This design was run with modified .lib files in place of the original ASAP7 PDK's. Gate delays, capacitances and power were changed (see the excerpt below), so these are not the results of the original ASAP7. The PDK's .lef, .gds and wire RC files are unchanged.

**config.mk**
```make
export PLATFORM = asap7
export DESIGN_NAME = seq_pattern_detector_flat
export DESIGN_NICKNAME = d
export VERILOG_FILES = /design/src/rtl/seq_pattern_detector_pkg.sv /design/src/rtl/seq_pattern_detector_if.sv /design/src/rtl/seq_pattern_detector_shift_window.sv /design/src/rtl/seq_pattern_detector.sv /design/src/flat_wrapper.sv
export SDC_FILE = /design/constraint.sdc
export NUM_CORES = 1
export LEC_CHECK = 0
export BUFFER_PORTS_ARGS = -buffer_cell BUFx2_ASAP7_75t_R
export CORE_MARGIN = 2
export CORE_UTILIZATION = 25
export CORNER = TC
export DETAILED_ROUTE_END_ITERATION = 6
export SLEW_MARGIN = 10
export SYNTH_ARGS = -nofsm -noshare
export SYNTH_HDL_FRONTEND = slang
export SYNTH_SLANG_ARGS = --single-unit
export TC_NLDM_LIB_FILES = /design/modified/asap7sc7p5t_AO_RVT_TT_nldm_211120.lib /design/modified/asap7sc7p5t_INVBUF_RVT_TT_nldm_220122.lib /design/modified/asap7sc7p5t_OA_RVT_TT_nldm_211120.lib /design/modified/asap7sc7p5t_SIMPLE_RVT_TT_nldm_211120.lib /design/modified/asap7sc7p5t_SEQ_RVT_TT_nldm_220123.lib
export TNS_END_PERCENT = 10
```
**constraint.sdc**
```tcl
# times in ps, capacitances in fF
create_clock -name clk -period 195 [get_ports clk]
set_input_delay 9.75 -clock clk [delete_from_list [all_inputs] [get_ports clk]]
set_output_delay 9.75 -clock clk [all_outputs]
set_load 2 [all_outputs]
```
**src/rtl/seq_pattern_detector_pkg.sv**
```systemverilog
// Shared types and helpers for the serial pattern detector.
package seq_pkg;

   typedef enum logic [1:0] {
      EMPTY   = 2'd0,
      FILLING = 2'd1,
      ARMED   = 2'd2
   } state_e;

   // Fill counter must represent 0..pat_len inclusive.
   function automatic int fill_w(input int pat_len);
      return $clog2(pat_len + 1);
   endfunction

endpackage

```
**src/rtl/seq_pattern_detector_if.sv**
```systemverilog
// Bit-stream input and detection result bundle for seq_pattern_detector.
interface seq_pattern_detector_if #(
   parameter int PAT_LEN = 4,
   parameter int CNT_W   = 8
);
   logic               din_valid;
   logic               din;
   logic               clr;
   logic               match;
   logic [CNT_W-1:0]   match_cnt;
   logic               armed;
   logic [PAT_LEN-1:0] window;

   modport master (
      output din_valid, din, clr,
      input  match, match_cnt, armed, window
   );

   modport slave (
      input  din_valid, din, clr,
      output match, match_cnt, armed, window
   );
endinterface

```
**src/rtl/seq_pattern_detector_shift_window.sv**
```systemverilog
// Enabled shift register with synchronous flush and a saturating fill counter.
module shift_window
   import seq_pkg::*;
#(
   parameter int PAT_LEN = 4,
   parameter int FILL_W  = fill_w(PAT_LEN)
) (
   input  logic               clk,
   input  logic               rst,
   input  logic               shift_i,
   input  logic               flush_i,
   input  logic               din_i,
   output logic [PAT_LEN-1:0] window_o,
   output logic [FILL_W-1:0]  fill_o
);

   localparam logic [FILL_W-1:0] FULL = FILL_W'(PAT_LEN);

   logic [PAT_LEN-1:0] window_q, window_d;
   logic [FILL_W-1:0]  fill_q, fill_d;

   // Flush wins over shift so a discarded bit never lands in the window.
   always_comb begin
      window_d = window_q;
      fill_d   = fill_q;
      if (flush_i) begin
         window_d = '0;
         fill_d   = '0;
      end else if (shift_i) begin
         window_d = {window_q[PAT_LEN-2:0], din_i};
         fill_d   = (fill_q == FULL) ? fill_q : fill_q + 1'b1;
      end
   end

   always_ff @(posedge clk or negedge rst) begin
      if (!rst) begin
         window_q <= '0;
         fill_q   <= '0;
      end else begin
         window_q <= window_d;
         fill_q   <= fill_d;
      end
   end

   assign window_o = window_q;
   assign fill_o   = fill_q;

endmodule

```
**src/rtl/seq_pattern_detector.sv**
```systemverilog
// Serial pattern detector: one-cycle match pulse, saturating match count, fill-level FSM.
module seq_pattern_detector
   import seq_pkg::*;
#(
   parameter int                 PAT_LEN = 4,
   parameter logic [PAT_LEN-1:0] PATTERN = 4'b1011,
   parameter bit                 OVERLAP = 1'b1,
   parameter int                 CNT_W   = 8
) (
   input  logic                    clk,
   input  logic                    rst,
   seq_pattern_detector_if.slave   bus
);

   localparam int                FILL_W = fill_w(PAT_LEN);
   localparam logic [FILL_W-1:0] FULL   = FILL_W'(PAT_LEN);

   function automatic logic [CNT_W-1:0] sat_inc(input logic [CNT_W-1:0] c);
      return (&c) ? c : c + 1'b1;
   endfunction

   logic [PAT_LEN-1:0] win, win_nxt;
   logic [FILL_W-1:0]  fill, fill_nxt;
   logic               shift, flush, hit;

   state_e             state_q, state_d;
   logic               match_q, match_d;
   logic               armed_q;
   logic [CNT_W-1:0]   cnt_q, cnt_d;

   // Compare against the window as it will look after this bit is shifted in.
   always_comb begin
      win_nxt  = {win[PAT_LEN-2:0], bus.din};
      fill_nxt = (fill == FULL) ? fill : fill + 1'b1;
      shift    = bus.din_valid && !bus.clr;
      hit      = shift && (fill_nxt == FULL) && (win_nxt == PATTERN);
      flush    = bus.clr || (hit && !OVERLAP);
   end

   shift_window #(
      .PAT_LEN (PAT_LEN),
      .FILL_W  (FILL_W)
   ) u_window (
      .clk      (clk),
      .rst      (rst),
      .shift_i  (shift),
      .flush_i  (flush),
      .din_i    (bus.din),
      .window_o (win),
      .fill_o   (fill)
   );

   always_comb begin
      state_d = state_q;
      match_d = 1'b0;
      cnt_d   = cnt_q;
      if (bus.clr) begin
         state_d = EMPTY;
         cnt_d   = '0;
      end else if (bus.din_valid) begin
         match_d = hit;
         if (hit) cnt_d = sat_inc(cnt_q);
         if (hit && !OVERLAP) begin
            state_d = EMPTY;
         end else begin
            unique case (state_q)
               EMPTY:   state_d = (fill_nxt == FULL) ? ARMED : FILLING;
               FILLING: state_d = (fill_nxt == FULL) ? ARMED : FILLING;
               ARMED:   state_d = ARMED;
               default: state_d = EMPTY;
            endcase
         end
      end
   end

   always_ff @(posedge clk or negedge rst) begin
      if (!rst) begin
         state_q <= EMPTY;
         match_q <= 1'b0;
         armed_q <= 1'b0;
         cnt_q   <= '0;
      end else begin
         state_q <= state_d;
         match_q <= match_d;
         armed_q <= (state_d == ARMED);
         cnt_q   <= cnt_d;
      end
   end

   assign bus.match     = match_q;
   assign bus.match_cnt = cnt_q;
   assign bus.armed     = armed_q;
   assign bus.window    = win;

endmodule
```
**src/flat_wrapper.sv**
```systemverilog
// flat-port wrapper written by rule: the top's interface ports become plain ports
module seq_pattern_detector_flat import seq_pkg::*;
#(
   parameter int                 PAT_LEN = 4,
   parameter logic [PAT_LEN-1:0] PATTERN = 4'b1011,
   parameter bit                 OVERLAP = 1'b1,
   parameter int                 CNT_W   = 8
)
  (clk, rst, bus_din_valid, bus_din, bus_clr, bus_match, bus_match_cnt, bus_armed, bus_window);
  seq_pattern_detector_if #(.PAT_LEN(PAT_LEN), .CNT_W(CNT_W)) bus_i ();
  input  logic clk;
  input  logic rst;
  input wire logic [$bits(bus_i.din_valid)-1:0] bus_din_valid;
  input wire logic [$bits(bus_i.din)-1:0] bus_din;
  input wire logic [$bits(bus_i.clr)-1:0] bus_clr;
  output wire logic [$bits(bus_i.match)-1:0] bus_match;
  output wire logic [$bits(bus_i.match_cnt)-1:0] bus_match_cnt;
  output wire logic [$bits(bus_i.armed)-1:0] bus_armed;
  output wire logic [$bits(bus_i.window)-1:0] bus_window;
  assign bus_i.din_valid = bus_din_valid;
  assign bus_i.din = bus_din;
  assign bus_i.clr = bus_clr;
  assign bus_match = bus_i.match;
  assign bus_match_cnt = bus_i.match_cnt;
  assign bus_armed = bus_i.armed;
  assign bus_window = bus_i.window;
  seq_pattern_detector #(.PAT_LEN(PAT_LEN), .PATTERN(PATTERN), .OVERLAP(OVERLAP), .CNT_W(CNT_W)) u_core (.clk(clk), .rst(rst), .bus(bus_i));
endmodule
```
**asap7_excerpts/config.mk**
```make
# Excerpt of asap7/config.mk
# The design's config.mk overrides what is set with ?=.
export DONT_USE_CELLS          = *x1p*_ASAP7* *xp*_ASAP7*
export DONT_USE_CELLS          += SDF* ICG*
export IO_PLACER_H             ?= M4
export IO_PLACER_V             ?= M5
export PLACE_DENSITY ?= 0.60
export MIN_ROUTING_LAYER       ?= M2
export MIN_CLK_ROUTING_LAYER   ?= M4
export MAX_ROUTING_LAYER       ?= M7
```
**asap7_excerpts/tech.lef**
```lef
# Excerpt of asap7/lef/asap7_tech_1x_201209.lef
LAYER M2
  TYPE ROUTING ;
  DIRECTION HORIZONTAL ;
  WIDTH 0.018 ;
  PITCH 0.045 0.036 ;
END M2
LAYER M3
  TYPE ROUTING ;
  DIRECTION VERTICAL ;
  PITCH 0.036 ;
  WIDTH 0.018 ;
END M3
LAYER M4
  TYPE ROUTING ;
  DIRECTION HORIZONTAL ;
  PITCH 0.048 ;
  WIDTH 0.024 ;
END M4
LAYER M5
  TYPE ROUTING ;
  DIRECTION VERTICAL ;
  PITCH 0.048 ;
  WIDTH 0.024 ;
END M5
LAYER M6
  TYPE ROUTING ;
  DIRECTION HORIZONTAL ;
  PITCH 0.064 ;
  WIDTH 0.032 ;
END M6
LAYER M7
  TYPE ROUTING ;
  DIRECTION VERTICAL ;
  PITCH 0.064 ;
  WIDTH 0.032 ;
  TYPE ROUTING ;
  DIRECTION VERTICAL ;
END M7
# Excerpt of asap7/lef/asap7sc7p5t_28_R_1x_220121a.lef
SITE asap7sc7p5t
  CLASS CORE ;
  SIZE 0.054 BY 0.270 ;
END asap7sc7p5t
```
**asap7_excerpts/setRC.tcl**
```tcl
# Excerpt of asap7/setRC.tcl
# Resistance in kohm and capacitance in fF, per um of wire. Final timing uses extracted values instead.
set_layer_rc -layer M2 -resistance 4.62311E-02 -capacitance 1.84542E-01
set_layer_rc -layer M3 -resistance 3.63251E-02 -capacitance 1.53955E-01
set_layer_rc -layer M4 -resistance 2.03083E-02 -capacitance 1.89434E-01
set_layer_rc -layer M5 -resistance 1.93005E-02 -capacitance 1.71593E-01
set_layer_rc -layer M6 -resistance 1.18619E-02 -capacitance 1.76146E-01
set_layer_rc -layer M7 -resistance 1.25311E-02 -capacitance 1.47030E-01
set_wire_rc -signal -resistance 3.23151E-02 -capacitance 1.73323E-01
set_wire_rc -clock -resistance 5.13971E-02 -capacitance 1.44549E-01
```
**asap7_excerpts/modified/cells.lib**
```liberty
/* modified .lib (not the original values) */
/* Excerpt of the modified library that the flow read. It holds, for a selection of cell families,
   the type with the most total area after synthesis. It also covers part of the worst setup path
   after synthesis. Delay tables are given for some arcs of that path, cut to the rows and columns
   near its slews and loads. Where several tables fit an arc's edges, the slowest sets its delay;
   tables that set no delay on this path are left out. The other tables are samples, cut to their
   first index points. All files have the units and conditions of the first. Everything else is left
   out. */
/* /design/modified/asap7sc7p5t_AO_RVT_TT_nldm_211120.lib (modified) */
library (asap7sc7p5t_AO_RVT_TT_nldm_211120) {
  delay_model : table_lookup;
  capacitive_load_unit (1,ff);
  leakage_power_unit : "1pW";
  time_unit : "1ps";
  voltage_unit : "1V";
  nom_voltage : 0.7;
  lu_table_template (delay_template_7x7_x1) {
    variable_1 : input_net_transition;
    variable_2 : total_output_net_capacitance;
  }
  cell (AOI21x1_ASAP7_75t_R) {
    area : 0.11664;
    leakage_power () {
      value : 199.326;
    }
    pin (Y) {
      direction : output;
      function : "(!A1 * !B) + (!A2 * !B)";
      timing () {
        related_pin : "A1";
        timing_sense : negative_unate;
        timing_type : combinational;
        cell_rise (delay_template_7x7_x1) {
          index_1 ("5, 10, 20");
          index_2 ("0.36, 0.72, 1.44");
          values ( \
            "4.52319, 5.36909, 6.99446", \
            "5.21362, 6.05149, 7.68658", \
            "6.24377, 7.25241, 9.06944" \
          );
        }
      }
    }
    pin (A1) {
      direction : input;
      capacitance : 1.20152;
      rise_capacitance : 1.18674;
      fall_capacitance : 1.20152;
    }
    pin (A2) {
      direction : input;
      capacitance : 1.04035;
      rise_capacitance : 1.04035;
      fall_capacitance : 1.03946;
    }
    pin (B) {
      direction : input;
      capacitance : 1.22512;
      rise_capacitance : 1.22512;
      fall_capacitance : 1.22299;
    }
  }
}
/* /design/modified/asap7sc7p5t_INVBUF_RVT_TT_nldm_220122.lib (modified) */
library (asap7sc7p5t_INVBUF_RVT_TT_nldm_211120) {
  lu_table_template (delay_template_7x7_x1) {
    variable_1 : input_net_transition;
    variable_2 : total_output_net_capacitance;
  }
  cell (BUFx2_ASAP7_75t_R) {
    area : 0.0729;
    leakage_power () {
      value : 173.261;
    }
    pin (Y) {
      direction : output;
      function : "A";
      timing () {
        related_pin : "A";
        timing_sense : positive_unate;
        timing_type : combinational;
        cell_rise (delay_template_7x7_x1) {
          index_1 ("5, 10");
          index_2 ("1.44, 2.88");
          values ( \
            "15.768, 18.8551", \
            "17.4231, 20.4454" \
          );
        }
      }
    }
    pin (A) {
      direction : input;
      capacitance : 0.55565;
      rise_capacitance : 0.55565;
      fall_capacitance : 0.555599;
    }
  }
  cell (INVx1_ASAP7_75t_R) {
    area : 0.04374;
    leakage_power () {
      value : 59.8558;
    }
    pin (Y) {
      direction : output;
      function : "!A";
      timing () {
        related_pin : "A";
        timing_sense : negative_unate;
        timing_type : combinational;
        cell_rise (delay_template_7x7_x1) {
          index_1 ("5, 10");
          index_2 ("0.72, 1.44, 2.88");
          values ( \
            "4.835, 6.88887, 10.9028", \
            "6.08955, 8.13113, 12.119" \
          );
        }
      }
    }
    pin (A) {
      direction : input;
      capacitance : 0.576533;
      rise_capacitance : 0.576533;
      fall_capacitance : 0.576272;
    }
  }
}
/* /design/modified/asap7sc7p5t_OA_RVT_TT_nldm_211120.lib (modified) */
library (asap7sc7p5t_OA_RVT_TT_nldm_211120) {
  lu_table_template (delay_template_7x7_x1) {
    variable_1 : input_net_transition;
    variable_2 : total_output_net_capacitance;
  }
  power_lut_template (power_template_7x7_x1) {
    variable_1 : input_transition_time;
    variable_2 : total_output_net_capacitance;
  }
  cell (OA211x2_ASAP7_75t_R) {
    area : 0.11664;
    leakage_power () {
      value : 223.409;
    }
    pin (Y) {
      direction : output;
      function : "(A1 * B * C) + (A2 * B * C)";
      timing () {
        related_pin : "A1";
        timing_sense : positive_unate;
        timing_type : combinational;
        cell_rise (delay_template_7x7_x1) {
          index_1 ("5, 10, 20");
          index_2 ("1.44, 2.88, 5.76");
          values ( \
            "15.6295, 18.1169, 22.2698", \
            "16.4666, 18.9571, 23.1051", \
            "18.3055, 20.7869, 24.9227" \
          );
        }
      }
      internal_power () {
        related_pin : "C";
        when : "(!A1 * A2 * B)";
        rise_power (power_template_7x7_x1) {
          index_1 ("5, 10");
          index_2 ("1.44, 2.88");
          values ( \
            "0.226239, 0.233671", \
            "0.22387, 0.231468" \
          );
        }
      }
    }
    pin (A1) {
      direction : input;
      capacitance : 0.458806;
      rise_capacitance : 0.454136;
      fall_capacitance : 0.458806;
    }
    pin (A2) {
      direction : input;
      capacitance : 0.485894;
      rise_capacitance : 0.485652;
      fall_capacitance : 0.485894;
    }
    pin (B) {
      direction : input;
      capacitance : 0.370183;
      rise_capacitance : 0.370183;
      fall_capacitance : 0.364296;
    }
    pin (C) {
      direction : input;
      capacitance : 0.380187;
      rise_capacitance : 0.380187;
      fall_capacitance : 0.372105;
    }
  }
}
/* /design/modified/asap7sc7p5t_SIMPLE_RVT_TT_nldm_211120.lib (modified) */
library (asap7sc7p5t_SIMPLE_RVT_TT_nldm_211120) {
  lu_table_template (delay_template_7x7_x1) {
    variable_1 : input_net_transition;
    variable_2 : total_output_net_capacitance;
  }
  power_lut_template (power_template_7x7_x1) {
    variable_1 : input_transition_time;
    variable_2 : total_output_net_capacitance;
  }
  cell (AND2x2_ASAP7_75t_R) {
    area : 0.08748;
    pin (Y) {
      direction : output;
      function : "(A * B)";
      timing () {
        related_pin : "B";
        timing_sense : positive_unate;
        timing_type : combinational;
        cell_rise (delay_template_7x7_x1) {
          index_1 ("5, 10, 20, 40");
          index_2 ("1.44, 2.88");
          values ( \
            "17.2548, 20.4697", \
            "18.7274, 21.9362", \
            "21.4402, 24.6253", \
            "25.9752, 29.2382" \
          );
        }
      }
    }
    pin (A) {
      direction : input;
      capacitance : 0.647657;
      rise_capacitance : 0.647657;
      fall_capacitance : 0.629938;
    }
    pin (B) {
      direction : input;
      capacitance : 0.705271;
      rise_capacitance : 0.704874;
      fall_capacitance : 0.705271;
    }
  }
  cell (AND3x1_ASAP7_75t_R) {
    area : 0.08748;
    leakage_power () {
      value : 115.874;
    }
    pin (Y) {
      direction : output;
      function : "(A * B * C)";
    }
    pin (A) {
      direction : input;
      capacitance : 0.790272;
      rise_capacitance : 0.789397;
      fall_capacitance : 0.790272;
    }
    pin (B) {
      direction : input;
      capacitance : 0.74104;
      rise_capacitance : 0.74104;
      fall_capacitance : 0.725075;
    }
    pin (C) {
      direction : input;
      capacitance : 0.740069;
      rise_capacitance : 0.740069;
      fall_capacitance : 0.722631;
    }
  }
  cell (NAND2x1_ASAP7_75t_R) {
    area : 0.08748;
    leakage_power () {
      value : 126.817;
    }
    pin (Y) {
      direction : output;
      function : "(!A) + (!B)";
      timing () {
        related_pin : "A";
        timing_sense : negative_unate;
        timing_type : combinational;
        cell_rise (delay_template_7x7_x1) {
          index_1 ("5, 10");
          index_2 ("0.72, 1.44, 2.88");
          values ( \
            "7.8866, 10.1394, 14.5333", \
            "9.1903, 11.517, 15.8963" \
          );
        }
      }
    }
    pin (A) {
      direction : input;
      capacitance : 1.24763;
      rise_capacitance : 1.24763;
      fall_capacitance : 1.202;
    }
    pin (B) {
      direction : input;
      capacitance : 1.24782;
      rise_capacitance : 1.24594;
      fall_capacitance : 1.24782;
    }
  }
  cell (NOR2x2_ASAP7_75t_R) {
    area : 0.1458;
    leakage_power () {
      value : 254.395;
    }
    pin (Y) {
      direction : output;
      function : "(!A * !B)";
      timing () {
        related_pin : "A";
        timing_sense : negative_unate;
        timing_type : combinational;
        cell_rise (delay_template_7x7_x1) {
          index_1 ("20, 40, 80");
          index_2 ("1.44, 2.88");
          values ( \
            "11.3129, 14.075", \
            "14.01, 17.3257", \
            "17.4832, 21.8712" \
          );
        }
      }
    }
    pin (A) {
      direction : input;
      capacitance : 2.04664;
      rise_capacitance : 1.9744;
      fall_capacitance : 2.04664;
    }
    pin (B) {
      direction : input;
      capacitance : 2.17388;
      rise_capacitance : 2.17388;
      fall_capacitance : 2.16613;
    }
  }
  cell (OR3x1_ASAP7_75t_R) {
    area : 0.08748;
    leakage_power () {
      value : 79.0292;
    }
    pin (Y) {
      direction : output;
      function : "(A) + (B) + (C)";
      timing () {
        related_pin : "C";
        timing_sense : positive_unate;
        timing_type : combinational;
        cell_rise (delay_template_7x7_x1) {
          index_1 ("5, 10, 20, 40");
          index_2 ("0.72, 1.44, 2.88, 5.76");
          values ( \
            "11.1191, 13.5453, 18.1269, 27.0747", \
            "12.4908, 14.944, 19.5327, 28.4883", \
            "14.9395, 17.3583, 21.9395, 30.9063", \
            "18.4431, 20.8939, 25.5088, 34.495" \
          );
        }
      }
      internal_power () {
        related_pin : "C";
        rise_power (power_template_7x7_x1) {
          index_1 ("5, 10");
          index_2 ("0.72, 1.44, 2.88");
          values ( \
            "0.104326, 0.108691, 0.112457", \
            "0.10048, 0.104764, 0.109213" \
          );
        }
      }
    }
    pin (A) {
      direction : input;
      capacitance : 0.66249;
      rise_capacitance : 0.66249;
      fall_capacitance : 0.660141;
    }
    pin (B) {
      direction : input;
      capacitance : 0.619429;
      rise_capacitance : 0.606752;
      fall_capacitance : 0.619429;
    }
    pin (C) {
      direction : input;
      capacitance : 0.61975;
      rise_capacitance : 0.60589;
      fall_capacitance : 0.61975;
    }
  }
  cell (OR4x2_ASAP7_75t_R) {
    area : 0.11664;
    pin (Y) {
      direction : output;
      function : "(A) + (B) + (C) + (D)";
      timing () {
        related_pin : "D";
        timing_sense : positive_unate;
        timing_type : combinational;
        cell_fall (delay_template_7x7_x1) {
          index_1 ("10, 20, 40, 80");
          index_2 ("2.88, 5.76, 11.52");
          values ( \
            "39.9372, 45.7167, 55.0646", \
            "41.3777, 47.1682, 56.5169", \
            "44.0099, 49.7812, 59.1579", \
            "48.441, 54.3108, 63.6773" \
          );
        }
      }
    }
    pin (A) {
      direction : input;
      capacitance : 0.665562;
      rise_capacitance : 0.665562;
      fall_capacitance : 0.664425;
    }
    pin (B) {
      direction : input;
      capacitance : 0.617766;
      rise_capacitance : 0.604641;
      fall_capacitance : 0.617766;
    }
    pin (C) {
      direction : input;
      capacitance : 0.614123;
      rise_capacitance : 0.601378;
      fall_capacitance : 0.614123;
    }
    pin (D) {
      direction : input;
      capacitance : 0.633627;
      rise_capacitance : 0.619847;
      fall_capacitance : 0.633627;
    }
  }
  cell (TIEHIx1_ASAP7_75t_R) {
    area : 0.04374;
    leakage_power () {
      value : 1.21003;
    }
    pin (H) {
      direction : output;
      function : "1";
    }
  }
  cell (XNOR2x1_ASAP7_75t_R) {
    area : 0.17496;
    leakage_power () {
      value : 211.437;
    }
    pin (Y) {
      direction : output;
      function : "(A * B) + (!A * !B)";
      timing () {
        related_pin : "B";
        timing_sense : positive_unate;
        timing_type : combinational;
        when : "A";
        cell_rise (delay_template_7x7_x1) {
          index_1 ("20, 40, 80");
          index_2 ("0.72, 1.44");
          values ( \
            "22.8288, 24.8575", \
            "26.5616, 28.6793", \
            "32.2689, 34.4642" \
          );
        }
      }
    }
    pin (A) {
      direction : input;
      capacitance : 1.82347;
      rise_capacitance : 1.78363;
      fall_capacitance : 1.82347;
    }
    pin (B) {
      direction : input;
      capacitance : 1.81962;
      rise_capacitance : 1.80653;
      fall_capacitance : 1.81962;
    }
  }
}
/* /design/modified/asap7sc7p5t_SEQ_RVT_TT_nldm_220123.lib (modified) */
library (asap7sc7p5t_SEQ_RVT_TT_nldm_220123) {
  lu_table_template (delay_template_7x7) {
    variable_1 : input_net_transition;
    variable_2 : total_output_net_capacitance;
  }
  power_lut_template (passive_power_template_7x1) {
    variable_1 : input_transition_time;
  }
  cell (DFFASRHQNx1_ASAP7_75t_R) {
    area : 0.37908;
    leakage_power () {
      value : 435.718;
    }
    pin (QN) {
      direction : output;
      function : "IQN";
      timing () {
        related_pin : "CLK";
        timing_sense : non_unate;
        timing_type : rising_edge;
        cell_fall (delay_template_7x7) {
          index_1 ("5, 10");
          index_2 ("1.44, 2.88, 5.76");
          values ( \
            "40.6931, 47.0513, 56.4517", \
            "41.9005, 48.2618, 57.6621" \
          );
        }
      }
    }
    pin (CLK) {
      direction : input;
      capacitance : 0.606398;
      rise_capacitance : 0.606398;
      fall_capacitance : 0.604036;
      internal_power () {
        when : "(!D * !RESETN * !SETN * !QN)";
        rise_power (passive_power_template_7x1) {
          index_1 ("5, 10, 20");
          values ( \
            "0.419212, 0.41465, 0.406988" \
          );
        }
      }
    }
    pin (D) {
      direction : input;
      capacitance : 0.735799;
      rise_capacitance : 0.735799;
      fall_capacitance : 0.731969;
    }
    pin (RESETN) {
      direction : input;
      capacitance : 0.969125;
      rise_capacitance : 0.969125;
      fall_capacitance : 0.965894;
    }
    pin (SETN) {
      direction : input;
      capacitance : 1.41408;
      rise_capacitance : 1.41118;
      fall_capacitance : 1.41408;
    }
    ff (IQN,IQNN) {
      clear : "!SETN";
      clocked_on : "CLK";
      next_state : "!D";
      preset : "!RESETN";
    }
  }
}
```
Results with the modified .lib:
# == Yosys cells after proc, flatten, opt, wreduce, memory -nomap -nowiden ==
# Cells that the tools add are included.
# word_totals
wordCells,41
rom_bits,0
latch_bits,0
memories,0
output_inout_bits,14
ram_bits,0
regBits,19
# op_classes
bitwise,0
eq_ne,7
n_addsub,2
div_mod_pow,0
magnitude_cmp,0
n_reduce_logical,11
shifts,0
mux,15
multipliers,0
# op_table
cell,n
8-bit two-way mux,4
3-bit two-way mux,3
8-bit by 1-bit adder with 8-bit output (second input constant),1
4-bit two-way mux,2
8-bit AND reduction,1
3-bit == test (second input constant),2
2-bit two-way mux,3
2-bit nonzero test,3
2-bit == test (second input constant),2
4-bit == test (second input constant),1
2-bit one-hot mux with 2 select lines,1
3-bit by 1-bit adder with 3-bit output (second input constant),1
1-bit logical AND,3
3-bit AND reduction,1
2-bit by 1-bit == test with 1-bit output (second input constant),1
2-bit zero test,1
1-bit two-way mux,2
2-bit != test (second input constant),1
2-bit OR reduction,1
1-bit zero test,1

# == Depth between registers and ports, before layout ==
# depth
depth_word,8
depth_mapped,8
depth_no_buf,6

# == Cells and area by module ==
# A second synthesis with hierarchy kept.
# unflattened
cells_unflattened,117
hier_area_um2,15.761
# by_module_without_submodules
module,area_per_inst_um2,cells_per_inst,instances
seq_pattern_detector,10.512,78,1
shift_window,5.249,39,1

# == Worst setup path before layout ==
# Ideal clock, no wire load.
# synth_timing
path_type,register -> register
start,register u_core.cnt_q[0] (netlist: u_core.bus.match_cnt[0])
end,register u_core.cnt_q[2] (netlist: u_core.bus.match_cnt[2])
setup_slack_ps,-3.3
synth_period_minus_slack_ps,198.3
arrival_ps,185.2
stages_incl_launch_ff,7
setup_time_ps,13.1
required_ps,181.9
path_cell_list,DFFASRHQNx1 -> OR4x2 -> NOR2x2 -> OR3x1 -> OR3x1 -> XNOR2x1 -> AND2x2
# synth_between
elab_chain_cells,5
word_cells_on_any_way,8
classes_between,1 x add/sub; 1 x eq/ne; 4 x mux; 2 x reduce/logical
# synth_rtl
element,line_no,text
"start, declared",seq_pattern_detector.sv:29,"logic [CNT_W-1:0] cnt_q, cnt_d;"
"start signal, assigned",seq_pattern_detector.sv:86,cnt_q <= cnt_d;
8-bit by 1-bit adder with 8-bit output,seq_pattern_detector.sv:19,return (&c) ? c : c + 1'b1;
8-bit two-way mux,seq_pattern_detector.sv:19,
8-bit two-way mux,seq_pattern_detector.sv:62,if (hit) cnt_d = sat_inc(cnt_q);
8-bit two-way mux,seq_pattern_detector.sv:60,end else if (bus.din_valid) begin
8-bit two-way mux,seq_pattern_detector.sv:57,if (bus.clr) begin
# Parallel ways exist; a longest one is shown, timed or not. The select of a mux whose other input is x is not followed.
# A chain may end at the register's enable or synchronous reset.

# == Final worst setup path ==
# layout_timing
start,register u_core.cnt_q[4] (netlist: u_core.bus.match_cnt[4])
end,register u_core.cnt_q[3] (netlist: u_core.bus.match_cnt[3])
# layout_between
elab_chain_cells,3
# layout_rtl
element,line_no
8-bit AND reduction,seq_pattern_detector.sv:19
2-bit != test (no line),-
3-bit AND reduction (no line),-
# No other way between the ends.

# == The excerpt's cells in the synthesized netlist ==
# synth_cells_by_type
lib_cell,n,total_area_um2
DFFASRHQNx1,19,7.203
OR3x1,11,0.962
OA211x2,8,0.933
INVx1,19,0.831
NAND2x1,8,0.700
BUFx2,8,0.583
AND3x1,6,0.525
AND2x2,3,0.262
AOI21x1,2,0.233
XNOR2x1,1,0.175
NOR2x2,1,0.146
OR4x2,1,0.117
TIEHIx1,1,0.044
types not in the excerpt (11),18,1.939
total,106,14.653

# == Slew, load and delay along the worst setup path after synthesis ==
# Ideal clock, no wire load.
# synth_launch
path_type,register -> register
launch_clock_arrival_ps,0.0
# synth_path_arcs
lib_cell,pins,edge_in_out,in_slew_ps,fanout,load_cap_fF,arc_delay_ps
DFFASRHQNx1,CLK->QN,rise->fall,0.0,5,3.69,48.5
OR4x2,D->Y,fall->fall,30.3,5,4.64,46.3
NOR2x2,A->Y,fall->rise,22.4,4,2.44,13.6
OR3x1,C->Y,rise->rise,15.1,1,0.61,13.4
OR3x1,C->Y,rise->rise,7.3,3,3.44,20.5
XNOR2x1,B->Y,rise->rise,25.8,1,0.70,23.9
AND2x2,B->Y,rise->rise,17.0,1,0.74,19.1
# synth_path_end
arrival_ps,185.2
required_ps,181.9
setup_slack_ps,-3.3

Results with the modified .lib:
==> reports/summary.txt <==
Aggregate routed wire length: 292 um
LEAKAGE: 18.5 nW
Number of nets with antenna violations after detailed routing: 0
Crit path arrival time: 223 ps
Reg2reg start: u_core.bus.match_cnt[4]$_DFFE_PN0P_
Dominant combinational cell family by area after synthesis: simple AND/OR/NAND/NOR gates
Power share of the combinational group: 14.0%
Endpoint of the worst hold-timing path: u_core.state_q[0]$_DFF_PN0_
Count of warnings emitted by yosys: 1
Mapped Cells: 106
Die outline height: 11.7 um
Start point of the worst min-delay path: bus_clr
Register bit total from synthesis: 19
Die extent in x: 11.7 um
Delay contributed by the slowest stage of the critical path: 46 ps
Post-synth top area cell: DFFASRHQNx1
Net switching share of the total power: 31.6%
Maximum count of clock buffers along a single path: 2
Post-synthesis adder-cell area fraction: 0%
End of the worst register-to-register path: u_core.bus.match_cnt[3]$_DFFE_PN0P_
Post-synthesis compound-gate area fraction: 13.0%
Number of iterations in the first detailed-routing pass: 3
Top cells by count, synth: 19 x DFFASRHQNx1, 19 x INVx1, 11 x OR3x1
Tcrit/Tclk final: 97.3%
NetSw: 62.8 uW
Synth unique cells: 24
Count of cells along the worst hold path: 4
Area share of the largest cell type after synthesis: 49.2%
Kind of critical path: flip-flop to flip-flop
Die Area: 136 um2
Total global routing overflow: 0
Post-layout net count: 161
Fraction of final layout cells with drive strength greater than 1: 38.1%
CP max FO: 4
Summed negative setup slack over all endpoints: 0 ps
Total Power Consumption: 199 uW
Clock tree sinks: 19
Final hold violation count: 0
CTS HTree Levels: 1
Number of placed I/O pins: 19
Effective utilization at floorplan: 26.6%
Number of setup violations in the final report: 0
Number of instances resized during post-cts repair: 0
Clock-pin slew reported for the worst setup and hold paths after clock tree synthesis: 36 ps
Insertion delay to the later sink of the worst-skew pair: 45 ps
Required time of the worst setup path: 228 ps
Max-cap viol count: 0
Cell with the largest stage delay on the worst path: DFFASRHQNx1
Worst Path Buf+Inv: 1
Reg2reg path depth: 7
Most common flop cell mapped by yosys: DFFASRHQNx1
Average instance area after synthesis: 0.138 um2
Global-route usage over all layers: 2.69%
Layout Area Growth over Synthesis: 31.6%
TritonCTS clock tree: done
Maximum VDD drop: 1.97 mV
Sequential Power Share: 57.3%
Via density per instance: 5.18
Estimated wirelength of the detail-placed design: 230 um
Average wire per cell in the routed design: 1.40 um
Async set-reset flop share out of synthesis: 100%
Hold Path Class: input pin to flip-flop
Minimum clock period after layout: 190 ps
Transition at the pin with the smallest max-transition slack: 98.2 ps
Startpoint class of the critical path: flip-flop
Quantity of I/O buffers inserted on ports: 18
Crit path max-delay family: simple AND/OR/NAND/NOR gates
Share of synthesized cell area in and, or, nand and nor gates: 22.7%
Final Max Slew Viols: 0
Number of DRC markers after the initial detailed-route iteration: 22
Number of antenna diodes: 0
Part of the Yosys area used for sequential elements: 49.2%
Vias in the first global route: 995
Setup crit end kind: flip-flop
Cell types with the largest area share after synthesis: DFFASRHQNx1 49%, OR3x1 6.6%, OA211x2 6.4%
RD Place Congestion: 0.547
Relative slew slack: 69.3%
Core region area: 55.1 um2
Largest net degree at the start of global routing: 20
Xor and xnor fraction of the mapped netlist area: 2.29%
Worst setup skew after layout: 4.32 ps
Site row count: 27
Design internal power: 136 uW
Post-Synthesis Cell Area: 14.7 um2
Critical path, cell by cell: OR4x1 > NOR2x2 > OR3x1 > OR3x1 > BUFx3 > OAI21x1 > OA211x2
Power density over cell area: 10300 mW/mm2
Outcome: completed
Total via count after detailed routing: 1082
Register-to-Register Setup Slack: 5 ps
Most Frequent Cell on Critical Path: OR3x1
Power share of the clock group: 28.7%
Number of remaining DRC errors: 0
Num CTS Buffers: 3
First-pass GRT wire length: 468 um
Maximum clock frequency: 5.27 GHz
Clk Tree Root Cell: BUFx2
through the flow:
stage | std cells | util (%) | hold slack [ps] | instance area [um2] | setup slack, ps
after floorplan | 124 | - | -5.06 | 15.4 | -0.839
after global placement | 196 | 33.3 | 25.9 | 18.3 | 11.3
after detailed placement | 196 | 33.3 | 25.6 | 18.3 | 7.19
after CTS | 206 | 34.5 | 1.19 | 19.0 | 4.18
after global routing | 209 | 35.0 | 0.448 | 19.3 | -0.918
final | 209 | 35.0 | 1.12 | 19.3 | 5.29
timing repair:
item / CTS / global route
setup buffers: 0 / 3
endpoints found under the hold margin: 23 / 0
hold buffers: 6 / 0
setup endpoints to repair: 0 / 1
registers in the layout (all words and copies together), names as in the netlist:
register and count:
u_core.state_q 2, u_core.bus.match 1, u_core.u_window.fill_o 3, u_core.bus.match_cnt 8, u_core.u_window.window_o 4, u_core.bus.armed 1
worst register-to-register path: stages (launching register included):
cell	delay, ps
DFFASRHQNx1	46
OR4x1	20
NOR2x2	14
OR3x1	23
OR3x1	31
BUFx3	21
OAI21x1	6
OA211x2	16
power groups by stage:
stage / sequential, mW / clock [mW] / combinational [mW]
global route: 0.114 / 0.0640 / 0.0298
finish: 0.114 / 0.0571 / 0.0278
CTS: 0.114 / 0.0589 / 0.0282
detailed placement: 0.118 / 0 / 0.0262
floorplan: 0.118 / 0 / 0.0200
global placement: 0.118 / 0 / 0.0259
cell type report:
| class | instances | area (um2) |
|---|---|---|
| clock buffers | 3 | 0.219 |
| clock inverters | 1 | 0.0437 |
| fillers | 274 | 35.8 |
| inverters | 21 | 0.962 |
| multi-input cells | 55 | 5.57 |
| flip-flops and latches | 19 | 7.20 |
| well taps | 54 | 1.57 |
| tie cells | 19 | 0.831 |
| repair buffers | 37 | 2.89 |
layout by cell type (no fill, tap or decap), types with 3 or more instances in the layout:
cell	synthesis	final
DFFASRHQNx1	19	19
TIEHIx1	1	19
OR3x1	11	11
AND3x1	6	6
AND2x2	3	3
OA211x2	8	8
BUFx2	8	27
OAI21x1	4	4
INVx1	19	20
NAND2x1	8	8
BUFx3	0	13
worst max-delay path by stage:
| stage | cells past startpoint | slack [ps] | startpoint | end |
|---|---|---|---|---|
| 2_1_floorplan | 6 | -0.8 | u_core.bus.match_cnt[0]$_DFFE_PN0P_ | u_core.bus.match_cnt[2]$_DFFE_PN0P_ |
| 3_3_place_gp | 6 | 11 | u_core.bus.match_cnt[2]$_DFFE_PN0P_ | u_core.bus.match_cnt[2]$_DFFE_PN0P_ |
| 3_5_place_dp | 6 | 7 | u_core.bus.match_cnt[2]$_DFFE_PN0P_ | u_core.bus.match_cnt[2]$_DFFE_PN0P_ |
| 4_1_cts | 6 | 4 | u_core.bus.match_cnt[6]$_DFFE_PN0P_ | u_core.bus.match_cnt[2]$_DFFE_PN0P_ |
| 5_1_grt | 6 | -0.9 | u_core.bus.match_cnt[2]$_DFFE_PN0P_ | u_core.bus.match_cnt[2]$_DFFE_PN0P_ |
| 6_report | 7 | 5 | u_core.bus.match_cnt[4]$_DFFE_PN0P_ | u_core.bus.match_cnt[3]$_DFFE_PN0P_ |
metal layers:
layer | wire (um) | global-route usage, % | vias up
M1 | - | - | 416
M5 | 11 | 0.995 | 0
M6 | 0 | 0 | 0
M4 | 29 | 1.35 | 12
M2 | 109 | 5.46 | 586
M7 | 0 | 0 | -
M3 | 142 | 5.32 | 68
kinds of logic after synthesis:
| group | after synthesis |
|---|---|
| other | 1 |
| buffers and inverters | 31 |
| and+or+nand+nor | 36 |
| xor gates and xnor gates | 2 |
| AOI/OAI and AO/OA | 17 |
| DFF | 19 |
Power figures use the tool's default switching activity.
